## src/rtl/counter_ctrl.sv

```systemverilog
// Button/switch front end for the 3-bit up/down counter.
// Produces the counter's en step pulse and dir level.

module counter_ctrl_db #(
  parameter int unsigned CYCLES = 16,
  parameter int unsigned W      = 5
) (
  input  logic clk,
  input  logic rst_n,
  input  logic raw_i,
  output logic rise_o
);

  localparam logic [W-1:0] CntMax = W'(CYCLES - 1);

  logic [1:0]   sync_q;
  logic [W-1:0] cnt_q;
  logic [W-1:0] cnt_d;
  logic         stable_q;
  logic         stable_d;
  logic         dly_q;

  // Any agreeing cycle restarts the run of mismatches.
  always_comb begin
    cnt_d    = '0;
    stable_d = stable_q;
    if (sync_q[1] != stable_q) begin
      if (cnt_q == CntMax) begin
        stable_d = sync_q[1];
      end else begin
        cnt_d = cnt_q + W'(1);
      end
    end
  end

  always_ff @(posedge clk or negedge rst_n) begin
    if (!rst_n) begin
      sync_q   <= '0;
      cnt_q    <= '0;
      stable_q <= 1'b0;
      dly_q    <= 1'b0;
    end else begin
      sync_q   <= {sync_q[0], raw_i};
      cnt_q    <= cnt_d;
      stable_q <= stable_d;
      dly_q    <= stable_q;
    end
  end

  assign rise_o = stable_q & ~dly_q;

endmodule

module counter_ctrl #(
  parameter int unsigned DEBOUNCE_CYCLES = 16,
  parameter int unsigned DB_W            = 5,
  parameter int unsigned RUN_DIV         = 8,
  parameter int unsigned RUN_W           = 4
) (
  input  logic clk,
  input  logic rst_n,
  input  logic btn_step,
  input  logic btn_dir,
  input  logic sw_run,
  output logic en,
  output logic dir,
  output logic run_active
);

  typedef enum logic {
    MANUAL = 1'b0,
    RUN    = 1'b1
  } state_e;

  localparam logic [RUN_W-1:0] RunMax = RUN_W'(RUN_DIV - 1);

  state_e           state_q;
  logic [RUN_W-1:0] presc_q;
  logic [1:0]       run_sync_q;
  logic             en_q;
  logic             dir_q;
  logic             run_q;
  logic             step_rise;
  logic             dir_rise;

  counter_ctrl_db #(
    .CYCLES (DEBOUNCE_CYCLES),
    .W      (DB_W)
  ) u_db_step (
    .clk    (clk),
    .rst_n  (rst_n),
    .raw_i  (btn_step),
    .rise_o (step_rise)
  );

  counter_ctrl_db #(
    .CYCLES (DEBOUNCE_CYCLES),
    .W      (DB_W)
  ) u_db_dir (
    .clk    (clk),
    .rst_n  (rst_n),
    .raw_i  (btn_dir),
    .rise_o (dir_rise)
  );

  always_ff @(posedge clk or negedge rst_n) begin
    if (!rst_n) begin
      run_sync_q <= '0;
    end else begin
      run_sync_q <= {run_sync_q[0], sw_run};
    end
  end

  // Step rises arriving while in RUN are simply dropped.
  always_ff @(posedge clk or negedge rst_n) begin
    if (!rst_n) begin
      state_q <= MANUAL;
      presc_q <= '0;
      en_q    <= 1'b0;
      dir_q   <= 1'b0;
      run_q   <= 1'b0;
    end else begin
      dir_q <= dir_q ^ dir_rise;
      unique case (state_q)
        MANUAL: begin
          en_q <= step_rise;
          if (run_sync_q[1]) begin
            state_q <= RUN;
            presc_q <= '0;
            run_q   <= 1'b1;
          end else begin
            run_q   <= 1'b0;
          end
        end
        RUN: begin
          if (!run_sync_q[1]) begin
            state_q <= MANUAL;
            presc_q <= '0;
            en_q    <= 1'b0;
            run_q   <= 1'b0;
          end else begin
            run_q <= 1'b1;
            en_q  <= (presc_q == RunMax);
            if (presc_q == RunMax) begin
              presc_q <= '0;
            end else begin
              presc_q <= presc_q + RUN_W'(1);
            end
          end
        end
      endcase
    end
  end

  assign en         = en_q;
  assign dir        = dir_q;
  assign run_active = run_q;

endmodule
```

## config.mk

```make
export PLATFORM = asap7
export DESIGN_NAME = counter_ctrl
export DESIGN_NICKNAME = d
export VERILOG_FILES = /design/src/rtl/counter_ctrl.sv
export SDC_FILE = /design/constraint.sdc
export NUM_CORES = 1
export LEC_CHECK = 0
export ABC_AREA = 1
export BUFFER_PORTS_ARGS = -buffer_cell BUFx2_ASAP7_75t_R
export CAP_MARGIN = 10
export CORE_ASPECT_RATIO = 1.25
export CORE_UTILIZATION = 40
export CORNER = WC
export DETAILED_ROUTE_END_ITERATION = 10
export SYNTH_ARGS = -nofsm -noshare
export SYNTH_HDL_FRONTEND = slang
export SYNTH_HIERARCHICAL = 1
export SYNTH_MINIMUM_KEEP_SIZE = 0
export SYNTH_SLANG_ARGS = --single-unit
```

## constraint.sdc

```tcl
# times in ps, capacitances in fF
create_clock -name clk -period 260 [get_ports clk]
set_input_delay 13 -clock clk [delete_from_list [all_inputs] [get_ports clk]]
set_output_delay 13 -clock clk [all_outputs]
set_load 2 [all_outputs]
```

## After elaboration in Yosys (flattened, before gate mapping)

Cells that the tools add are included.

| storage, ports and cells | value |
|---|---|
| bits in read-only memories | 0 |
| bits in latches | 0 |
| memories | 0 |
| bits in writable memories | 0 |
| bits of input ports | 5 |
| flip-flop bits (word level) | 27 |
| logic and storage cells | 41 |

| cells by class | value |
|---|---|
| multipliers | 0 |
| magnitude comparators | 0 |
| reductions and logical operators | 2 |
| $add $sub $neg | 3 |
| equality and inequality tests | 6 |
| shift-type cells | 0 |
| bitwise gates (word level) | 6 |
| multiplexer cells | 11 |
| div/mod/pow operators | 0 |

Operator list:

| kind | number |
|---|---|
| 5-bit 2-to-1 mux | 4 |
| 4-bit 2-to-1 mux | 3 |
| 5-bit by 1-bit adder with 5-bit output, second input constant | 2 |
| 5-bit by 4-bit equality test with 1-bit output, second input constant | 2 |
| 4-bit case mux with 2 select lines | 1 |
| 4-bit by 1-bit adder with 4-bit output, second input constant | 1 |
| 4-bit by 3-bit equality test with 1-bit output, second input constant | 1 |
| 2-bit AND reduction | 2 |
| 1-bit inverter | 3 |
| 1-bit AND | 2 |
| 1-bit 2-to-1 mux | 2 |
| 1-bit != test | 2 |
| 2-bit != test, second input constant | 1 |
| 1-bit case mux with 2 select lines | 1 |
| 1-bit XOR | 1 |

## Depth between registers and ports, before layout

Gate-level depths: netlist of the first run.

| logic depth | value |
|---|---|
| word-level depth | 4 |
| gate-level depth with buffers | 5 |
| depth with buffers taken out | 5 |

## Cells and area by module

Netlist of the first run, hierarchy kept.

By module, submodules not included:

| module | instances | cells an instance | area each (µm²) |
|---|---|---|---|
| counter_ctrl | 1 | 39 | 6.226 |
| counter_ctrl_db at u_db_step | 1 | 33 | 5.642 |
| counter_ctrl_db at u_db_dir | 1 | 33 | 5.584 |

## Least setup slack after synthesis of the first run

Ideal clock, no wire load.

| timing path | value |
|---|---|
| path kind | register to register |
| start | register u_db_step.cnt_q[0] |
| end | register u_db_step.cnt_q[2] |
| clock period less this slack | 260.4 ps |
| required time | 225.0 ps |
| path buffers | 0 |
| path slack | -0.4 ps |
| arrival time | 225.4 ps |
| cell stages (with the launch flop) | 5 |
| path through | DFFASRHQNx1 NOR2x2 INVx1 NAND2x1 AND3x2 |

| on the way | value |
|---|---|
| cells in the longest elaborated chain, start to end | 3 |
| elaborated cells on any way between the ends | 4 |

RTL lines:

| item | line | text |
|---|---|---|
| start, declared | 17 | `logic [W-1:0] cnt_q;` |
| start signal, assigned | 44 | `cnt_q <= cnt_d;` |
| 5-bit by 1-bit adder with 5-bit output or 5-bit by 4-bit equality test with 1-bit output (tied branches) | 31, 28 |  |
| 5-bit 2-to-1 mux (*) | 28 | `if (cnt_q == CntMax) begin` |
| 5-bit 2-to-1 mux (*) | 27 | `if (sync_q[1] != stable_q) begin` |
| net u_db_step.cnt_d[2] | 18 | `logic [W-1:0] cnt_d;` |

The timed path passes the listed nets; every way through them passes the cells marked *.
A chain may end at the register's enable or synchronous reset.

## Final worst setup path of the first run

| timing path | value |
|---|---|
| start | register u_db_step.cnt_q[1] |
| end | register u_db_step.cnt_q[4] |

The elaborated chain is that of the path after synthesis.

==> results.toml, run 1 <==
[setup_path]
required_ps = 317
cp_max_fo = 3
end_kind = "flop"
path_class = "reg2reg"
arrival_ps = 314
r2r_cells = 3
cp-start-kind = "flop"

[floorplan]
die_x_um = 7.91
rows = 27
core_um2 = 42.5
start_util_pct = 41.0
dieHeight_um = 9.39
io_pins = 8
die_area_um2 = 74.2

[synthesis]
yosys.area.top_type = "DFFASRHQNx1"
synth_compound_area_share_pct = 6.68
synth_common_cells = "27 x DFFASRHQNx1, 17 x INVx1, 15 x NAND2x1"
yosysTopAreaCellShare_pct = 58.6
synthAdderAreaFrac_pct = 0
synth_comb_area_leader = "simple AND/OR/NAND/NOR gates"
synth_ff_type = "DFFASRHQNx1"
synthCells = 105
synth-simple-area-share_pct = 24.1
yosysMostFrequentCell = "DFFASRHQNx1"
synthTopCellsByArea = "DFFASRHQNx1 59%, NAND2x1 7.5%, OAI21x1 6.0%"
synthXorXnorAreaFrac_pct = 3.68
syn_area_per_cell_um2 = 0.166
synth_seq_cells = 27
yosysSeqAreaShare_pct = 58.6
synth_cell_types = 19
async_flop_share_pct = 100
syn_area_um2 = 17.5
ys_warn_count = 34

[power]
seqPwrFrac_pct = 49.0
p_sw_mw = 0.0500
clockPowerShare_pct = 31.2
ir_worst_vdd_v = 0.00438
internal_power_mw = 0.108
p_sw_share_pct = 31.6
power.density_mw_per_mm2 = 6890
combPwrFrac_pct = 19.8
p_leak_nw = 214

[clock_tree]
clockRootBuffer = "BUFx2"
clk_latency_ps = 75
cts_made_buffers = 3
clock-sinks = 27
cts_buffer_depth = 2
cts.clk_slew.worst_paths_ps = 69
htreeDepth = 1
tritoncts = "built"

[timing]
setup_violations = 0
clock_skew_ps = 8.63
grt_setup_unrepaired = "true"
layout_setup_ws_ps = 2.07
setup_tns_ps = 0
fmax_ghz = 3.88
fin_crit_sh_pct = 99.2
tightest_slew_ps = 171
fin_crit_ps = 258
hold_viol = 0
final_max_slew_viol_count = 0
relSlewSlack_pct = 46.5

[global_route]
grt_overflow = 0
grt_pass1_vias = 1012
grt_first_pass_wirelength_um = 399
grt_max_degree = 28
grt_util_all_layers_pct = 4.34

[placement]
dp_hpwl_um = 172
globalplace.congestion = 0.512
port-buffer-count = 7
place_ws_ps = 1.11

[route]
initialDrtViolationCount = 20
m2Wirelength_um = 84
ant_nets = 0
wl_m3_um = 127
wirelength_um = 229
num_vias = 1028
wl_m4_um = 10
vias_per_cell = 4.67
wl_per_cell_um = 1.04
drcViolationCount = 0
firstDrtPassIters = 2

[cells_and_area]
layout-drive-gt1-share_pct = 39.8
diodes = 0
nets = 172
area_growth_pct = 31.7

[job]
drv_cap = 0

[hold_path]
hp-class = "in2async"

[outcome]
status = "finished clean"
-- state kept, by name, summed over array words and instances, names as in the netlist, 2 cells and up --
signal and count:
u_db_dir/sync_q 2, run_sync_q 2, u_db_dir/cnt_q 5, presc_q 4, u_db_step/cnt_q 5, u_db_step/sync_q 2
-- layer usage --
layer / GRT usage (%) / vias to the layer above / part of all wire [%]
M1: - / 405 / -
M2: 8.18 / 591 / 37
M3: 9.44 / 25 / 55
M4: 1.34 / 7 / 4.4
M5: 2.12 / 0 / 3.1
M6: 0 / 0 / 0
M7: 0 / - / 0
-- per-stage QoR --
stage / cells / hold WS, ps / util [%] / cell area (um2) / power [mW]
after floorplan: 129 / -15.2 / - / 18.5 / 0.0996
after global placement: 196 / 19.8 / 49.5 / 21.0 / 0.105
after detailed placement: 196 / 19.9 / 49.5 / 21.0 / 0.106
after CTS: 216 / 0.0777 / 53.3 / 22.7 / 0.158
after global routing: 220 / 1.93 / 54.0 / 23.0 / 0.165
final: 220 / 0.321 / 54.0 / 23.0 / 0.158
-- power groups by stage --
| stage | clock network, mW | registers (mW) | logic [mW] |
|---|---|---|---|
| 3_5_place_dp | 0 | 0.0812 | 0.0245 |
| 6_report | 0.0495 | 0.0776 | 0.0313 |
| 3_3_place_gp | 0 | 0.0810 | 0.0241 |
| 2_1_floorplan | 0 | 0.0807 | 0.0189 |
| 5_1_grt | 0.0534 | 0.0783 | 0.0329 |
| 4_1_cts | 0.0512 | 0.0788 | 0.0281 |
-- placed cells by master (no fill, tap or decap), drive strengths merged --
cell and count:
OAI21 9, NOR2 7, TIEHI 27, NAND3 2, AND3 8, AND2 6, DFFASRHQN 27, BUF 37
NAND2 17, XOR2 2, AOI21 1, INV 21, XNOR2 2
-- cell families after synthesis --
group,after synthesis
other,3
AO/OA/AOI/OAI,10
buffers and inverters,21
XOR/XNOR,4
flip-flops,27
AND/OR/NAND/NOR,40
-- timing repair --
action,CTS,global route
resized for setup,1,2
hold buffers,13,1
setup buffers,3,3
endpoints found under the hold margin,30,1
endpoints found under the setup margin,5,12
pin swaps,0,4
gates cloned,0,0
-- worst max-delay path, cell delays in order, from the launching register on --
cell and delay (ps):
DFFASRHQNx1 114, NOR2x2 35, NAND3x1 39, AND3x2 51
-- final timing paths --
path / startpoint / endpoint / slack, ps
worst max-delay path: u_db_step/cnt_q[1] / u_db_step/cnt_q[4] / 2
worst min-delay path: rst_n / run_sync_q[0] / 0.3
worst max register to register: u_db_step/cnt_q[1] / u_db_step/cnt_q[4] / 2
worst min register to register: u_db_step/sync_q[0] / u_db_step/sync_q[1] / 58
max in group asynchronous: rst_n / presc_q[1] / 214
min in group clk: btn_dir / u_db_dir/sync_q[0] / 28
-- layout make-up --
type                            count  area [um2]
Fill cell                         244        19.5
Tap cell                           54        1.57
Timing Repair Buffer               33        2.43
Multi-Input combinational cell     54        6.01
Sequential cell                    27        10.2
Inverter                           21        1.12
Tie cell                           27        1.18
Clock buffer                        4       0.423
No activity file was read; power rests on OpenSTA's default activity.
==> inputs of run 2 (changes only) <==
Settings changed: CTS_BUF_LIST set to BUFx4_ASAP7_75t_R BUFx8_ASAP7_75t_R.
==> results.toml, run 2 (synthesized netlist as in run 1, its figures left out) <==
[outcome]
status = "finished clean"

[power]
power.density_mw_per_mm2 = 6730
p_leak_nw = 204
ir_worst_vdd_v = 0.00485
power.total_mw = 0.151

[placement]
place_ws_ps = 1.11
globalplace.congestion = 0.512
dpl_cell_area_um2 = 21.0
dp_hpwl_um = 172
dp.cells = 196
port-buffer-count = 7

[timing]
grt_setup_unrepaired = "true"
layout_setup_ws_ps = 5.37
setup_violations = 0
whs_ps = 2.89
tightest_slew_ps = 171
fin_crit_sh_pct = 97.9
hold_viol = 0
relSlewSlack_pct = 46.7
fin_crit_ps = 255
final_max_slew_viol_count = 0
clock_skew_ps = 4.84
fmax_ghz = 3.93

[clock_tree]
cts_buffer_depth = 2
cts_made_buffers = 3
clk_latency_ps = 78
htreeDepth = 1
clock-sinks = 27
tritoncts = "built"
cts_resized = 0
clockRootBuffer = "BUFx4"
cts.clk_slew.worst_paths_ps = 41

[floorplan]
io_pins = 8
rows = 27
start_util_pct = 41.0
core_um2 = 42.5
die_area_um2 = 74.2
dieHeight_um = 9.39
die_x_um = 7.91

[cells_and_area]
layout_common_cells = "27 x DFFASRHQNx1, 27 x TIEHIx1, 25 x BUFx2, 16 x INVx1, 15 x NAND2x1"
regArea_um2 = 10.2
multi_input_comb_area_um2 = 6.01
layoutNonFillerInstCount = 213
diodes = 0
layout-drive-gt1-share_pct = 35.8
fill_cells = 241
design_area_um2 = 22.4
nets = 165
reg_top3 = "u_db_dir/cnt_q: 5 flops, u_db_step/cnt_q: 5 flops, presc_q: 4 flops"
area_growth_pct = 28.2

[route]
ant_nets = 0
initialDrtViolationCount = 21
firstDrtPassIters = 2
drcViolationCount = 0
vias_per_cell = 4.56
wl_per_cell_um = 1.05
num_vias = 972
wirelength_um = 223

[setup_path]
arrival_ps = 310
crit_family = "simple AND/OR/NAND/NOR gates"
crit_buf_inv = 0
r2r-start = "u_db_step/cnt_q[1]"
required_ps = 315
slowest_stage = "DFFASRHQNx1"
crit_path_max_incr_delay_ps = 107
r2r_end = "u_db_step/cnt_q[4]"
cp-start-kind = "flop"
cp_max_fo = 3
end_kind = "flop"
path_class = "reg2reg"
r2r_setup_slack_ps = 5
crit_chain = "NOR2x2 -> NAND3x1 -> AND3x2"
r2r_cells = 3

[global_route]
grt_util_all_layers_pct = 4.26
grt_overflow = 0
grt_pass1_vias = 992
grt_max_degree = 28
grt_first_pass_wirelength_um = 391

[job]
drv_cap = 0

[hold_path]
hp-class = "in2async"
-- run 2: cell types whose count changed in the layout (fill, tap and decap cells not counted) --
| cell | change |
|---|---|
| BUFx2 | -9 |
| BUFx4 | +3 |
| INVx1 | +2 |
| BUFx10 | -1 |
| BUFx3 | -1 |
| INVx2 | -1 |
-- run 2: report_power, final --
group,total [mW],switching [mW],internal [mW]
clock network,0.0447,0.0275,0.0172
registers,0.0787,0.00773,0.0709
logic,0.0273,0.0140,0.0132
total,0.151,0.0491,0.101
-- run 2: tightest hold or removal path: cells and delay by family --
kind                   cells  cell delay (ps)
buffers and inverters      3              125
-- run 2: what timing repair did --
| item | in CTS | in global routing |
|---|---|---|
| setup endpoints to repair | 1 | 6 |
| setup buffers | 1 | 1 |
| endpoints found under the hold margin | 30 | 0 |
| hold buffers | 11 | 0 |
| pin swaps | 0 | 3 |
-- run 2: worst max path at each step --
stage,slack [ps],from,cells past startpoint,to
after global placement,9,u_db_step/cnt_q[0],4,u_db_step/cnt_q[3]
after floorplan,0.7,u_db_step/cnt_q[0],4,u_db_step/cnt_q[3]
after CTS,0.2,u_db_dir/cnt_q[2],5,u_db_dir/stable_q
after detailed placement,1,u_db_dir/cnt_q[2],5,u_db_dir/stable_q
after global routing,-5,u_db_dir/cnt_q[0],5,u_db_dir/stable_q
final,5,u_db_step/cnt_q[1],3,u_db_step/cnt_q[4]
-- run 2: layer usage --
layer	vias up	wire length [um]	global-route usage [%]	share of wire (%)
M7	-	0	0	0
M6	0	0	0	0
M5	0	7	2.12	3.1
M4	7	10	1.34	4.5
M3	21	124	9.14	56
M2	553	80	8.13	36
M1	391	-	-	-
-- run 2: stage by stage --
step	utilization (%)	TNS (ps)
4_1_cts	52.4	0
2_1_floorplan	-	0
5_1_grt	52.6	-8.79
3_3_place_gp	49.5	0
6_report	52.6	0
3_5_place_dp	49.5	0
-- run 2: layout make-up --
class	count	share of cell area, %
inverters	21	4.89
clock inverters	1	0.261
well taps	54	7.04
flip-flops and latches	27	45.8
multi-input cells	54	26.9
clock buffers	3	1.37
tie cells	27	5.28
repair buffers	26	8.54
==> inputs of run 3 (changes only) <==
Settings changed: CORE_MARGIN set to 1, CORE_UTILIZATION 40 to 45, PLACE_DENSITY set to 0.66, SETUP_SLACK_MARGIN set to 30.0.
==> results.toml, run 3 (synthesized netlist as in run 1, its figures left out) <==
[outcome]
status = "finished, violations left"
violations = "negative hold slack, negative setup slack"

[timing]
whs_ps = -1.10
fin_crit_sh_pct = 101
layout_setup_ws_ps = -3.25
relSlewSlack_pct = 45.6
setup_violations = 2
clock_skew_ps = 6.45
fin_crit_ps = 263
fmax_ghz = 3.80
final_max_slew_viol_count = 0
tightest_slew_ps = 174
hold_viol = 8
grt_setup_unrepaired = "true"

[placement]
port-buffer-count = 7
globalplace.congestion = 0.492
dp_hpwl_um = 176

[route]
wl_per_cell_um = 1.06
vias_per_cell = 4.53
m2Wirelength_um = 79
firstDrtPassIters = 3
num_vias = 973
ant_nets = 0
drcViolationCount = 0
wl_m4_um = 9
wirelength_um = 227
initialDrtViolationCount = 6
wl_m3_um = 131

[clock_tree]
htreeDepth = 1
cts_buffer_depth = 2
clock-sinks = 27
clockRootBuffer = "BUFx4"
cts.clk_slew.worst_paths_ps = 46
clk_latency_ps = 81
cts_made_buffers = 3
tritoncts = "built"

[global_route]
grt_util_all_layers_pct = 4.70
grt_max_degree = 28
grt_first_pass_wirelength_um = 406
grt_pass1_vias = 1018
grt_overflow = 0

[setup_path]
end_kind = "flop"
cp-start-kind = "flop"
arrival_ps = 316
required_ps = 313
slowest_stage = "DFFASRHQNx1"
cp_max_fo = 3
path_class = "reg2reg"
crit_path_max_incr_delay_ps = 109
crit_chain = "NOR2x2 -> NAND3x1 -> AND3x2"

[power]
power.density_mw_per_mm2 = 6950
p_leak_nw = 220
ir_worst_vdd_v = 0.00416
power.total_mw = 0.159

[floorplan]
start_util_pct = 46.9
core_um2 = 37.2
rows = 25
die_area_um2 = 67.8
io_pins = 8
dieHeight_um = 8.96
die_x_um = 7.57

[cells_and_area]
layout-drive-gt1-share_pct = 39.4
diodes = 0
reg_top3 = "u_db_dir/cnt_q: 5 flops, u_db_step/cnt_q: 5 flops, presc_q: 4 flops"
area_growth_pct = 31.1
nets = 171
utilization_pct = 61.5
layout_common_cells = "27 x DFFASRHQNx1, 27 x TIEHIx1, 24 x BUFx2, 15 x NAND2x1, 14 x INVx1"

[hold_path]
hp-class = "in2async"

[job]
drv_cap = 0
-- run 3: changes by cell type in the layout (fill, tap and decap cells not counted), sizes merged --
cell / change
BUF: +6
-- run 3: metrics by stage --
stage,setup WS (ps),area (um2),instances,hold WS (ps),TNS (ps)
2_1_floorplan,1.97,18.5,129,-15.2,0
3_3_place_gp,8.23,20.9,192,19.7,0
3_5_place_dp,2.06,20.9,192,19.9,0
4_1_cts,-1.98,22.7,213,0.727,-2.74
5_1_grt,-11.0,22.9,215,1.85,-45.0
6_report,-3.25,22.9,215,-1.10,-5.78
-- run 3: final timing paths --
kind	start	to	slack (ps)	depth (start not counted)
worst max register to register	u_db_step/cnt_q[0]	u_db_step/cnt_q[3]	-3	3
worst min register to register	u_db_dir/sync_q[0]	u_db_dir/sync_q[1]	68	1
max in group asynchronous	rst_n	presc_q[2]	216	3
min in group clk	btn_dir	u_db_dir/sync_q[0]	3	4
worst max-delay path	u_db_step/cnt_q[0]	u_db_step/cnt_q[3]	-3	3
worst min-delay path	rst_n	u_db_dir/sync_q[0]	-1	3
-- run 3: area by class of cell --
class	count	area, um2
Clock buffer	3	0.306
Clock inverter	1	0.117
Fill cell	209	14.3
Inverter	21	1.12
Multi-Input combinational cell	54	6.01
Sequential cell	27	10.2
Tap cell	50	1.46
Tie cell	27	1.18
Timing Repair Buffer	32	2.45
-- run 3: critical path, delay by kind of cell, from the launching register on --
family	cells	cell delay, ps
flip-flops	1	109
AND/OR/NAND/NOR	3	127
-- run 3: where the power goes --
group | switching, mW | leakage (nW) | internal, mW | total [mW]
Combinational | 0.0160 | 157 | 0.0158 | 0.0319
Clock | 0.0308 | 7.07 | 0.0189 | 0.0496
Sequential | 0.00650 | 56.0 | 0.0708 | 0.0774
Total | 0.0533 | 220 | 0.105 | 0.159
-- run 3: timing repair --
item | in CTS | in global routing
setup endpoints to repair | 20 | 21
pin swaps | 11 | 3
gates resized for setup | 5 | 1
hold endpoints to repair | 30 | 0
setup buffers | 6 | 3
hold buffers | 11 | 0
-- run 3: per-layer routing --
layer	vias up	global-route usage [%]	share of wire [%]
M7	-	0	0
M6	0	0	0
M5	0	1.75	2.6
M4	8	1.39	4.0
M3	21	11.2	58
M2	541	8.30	35
M1	403	-	-
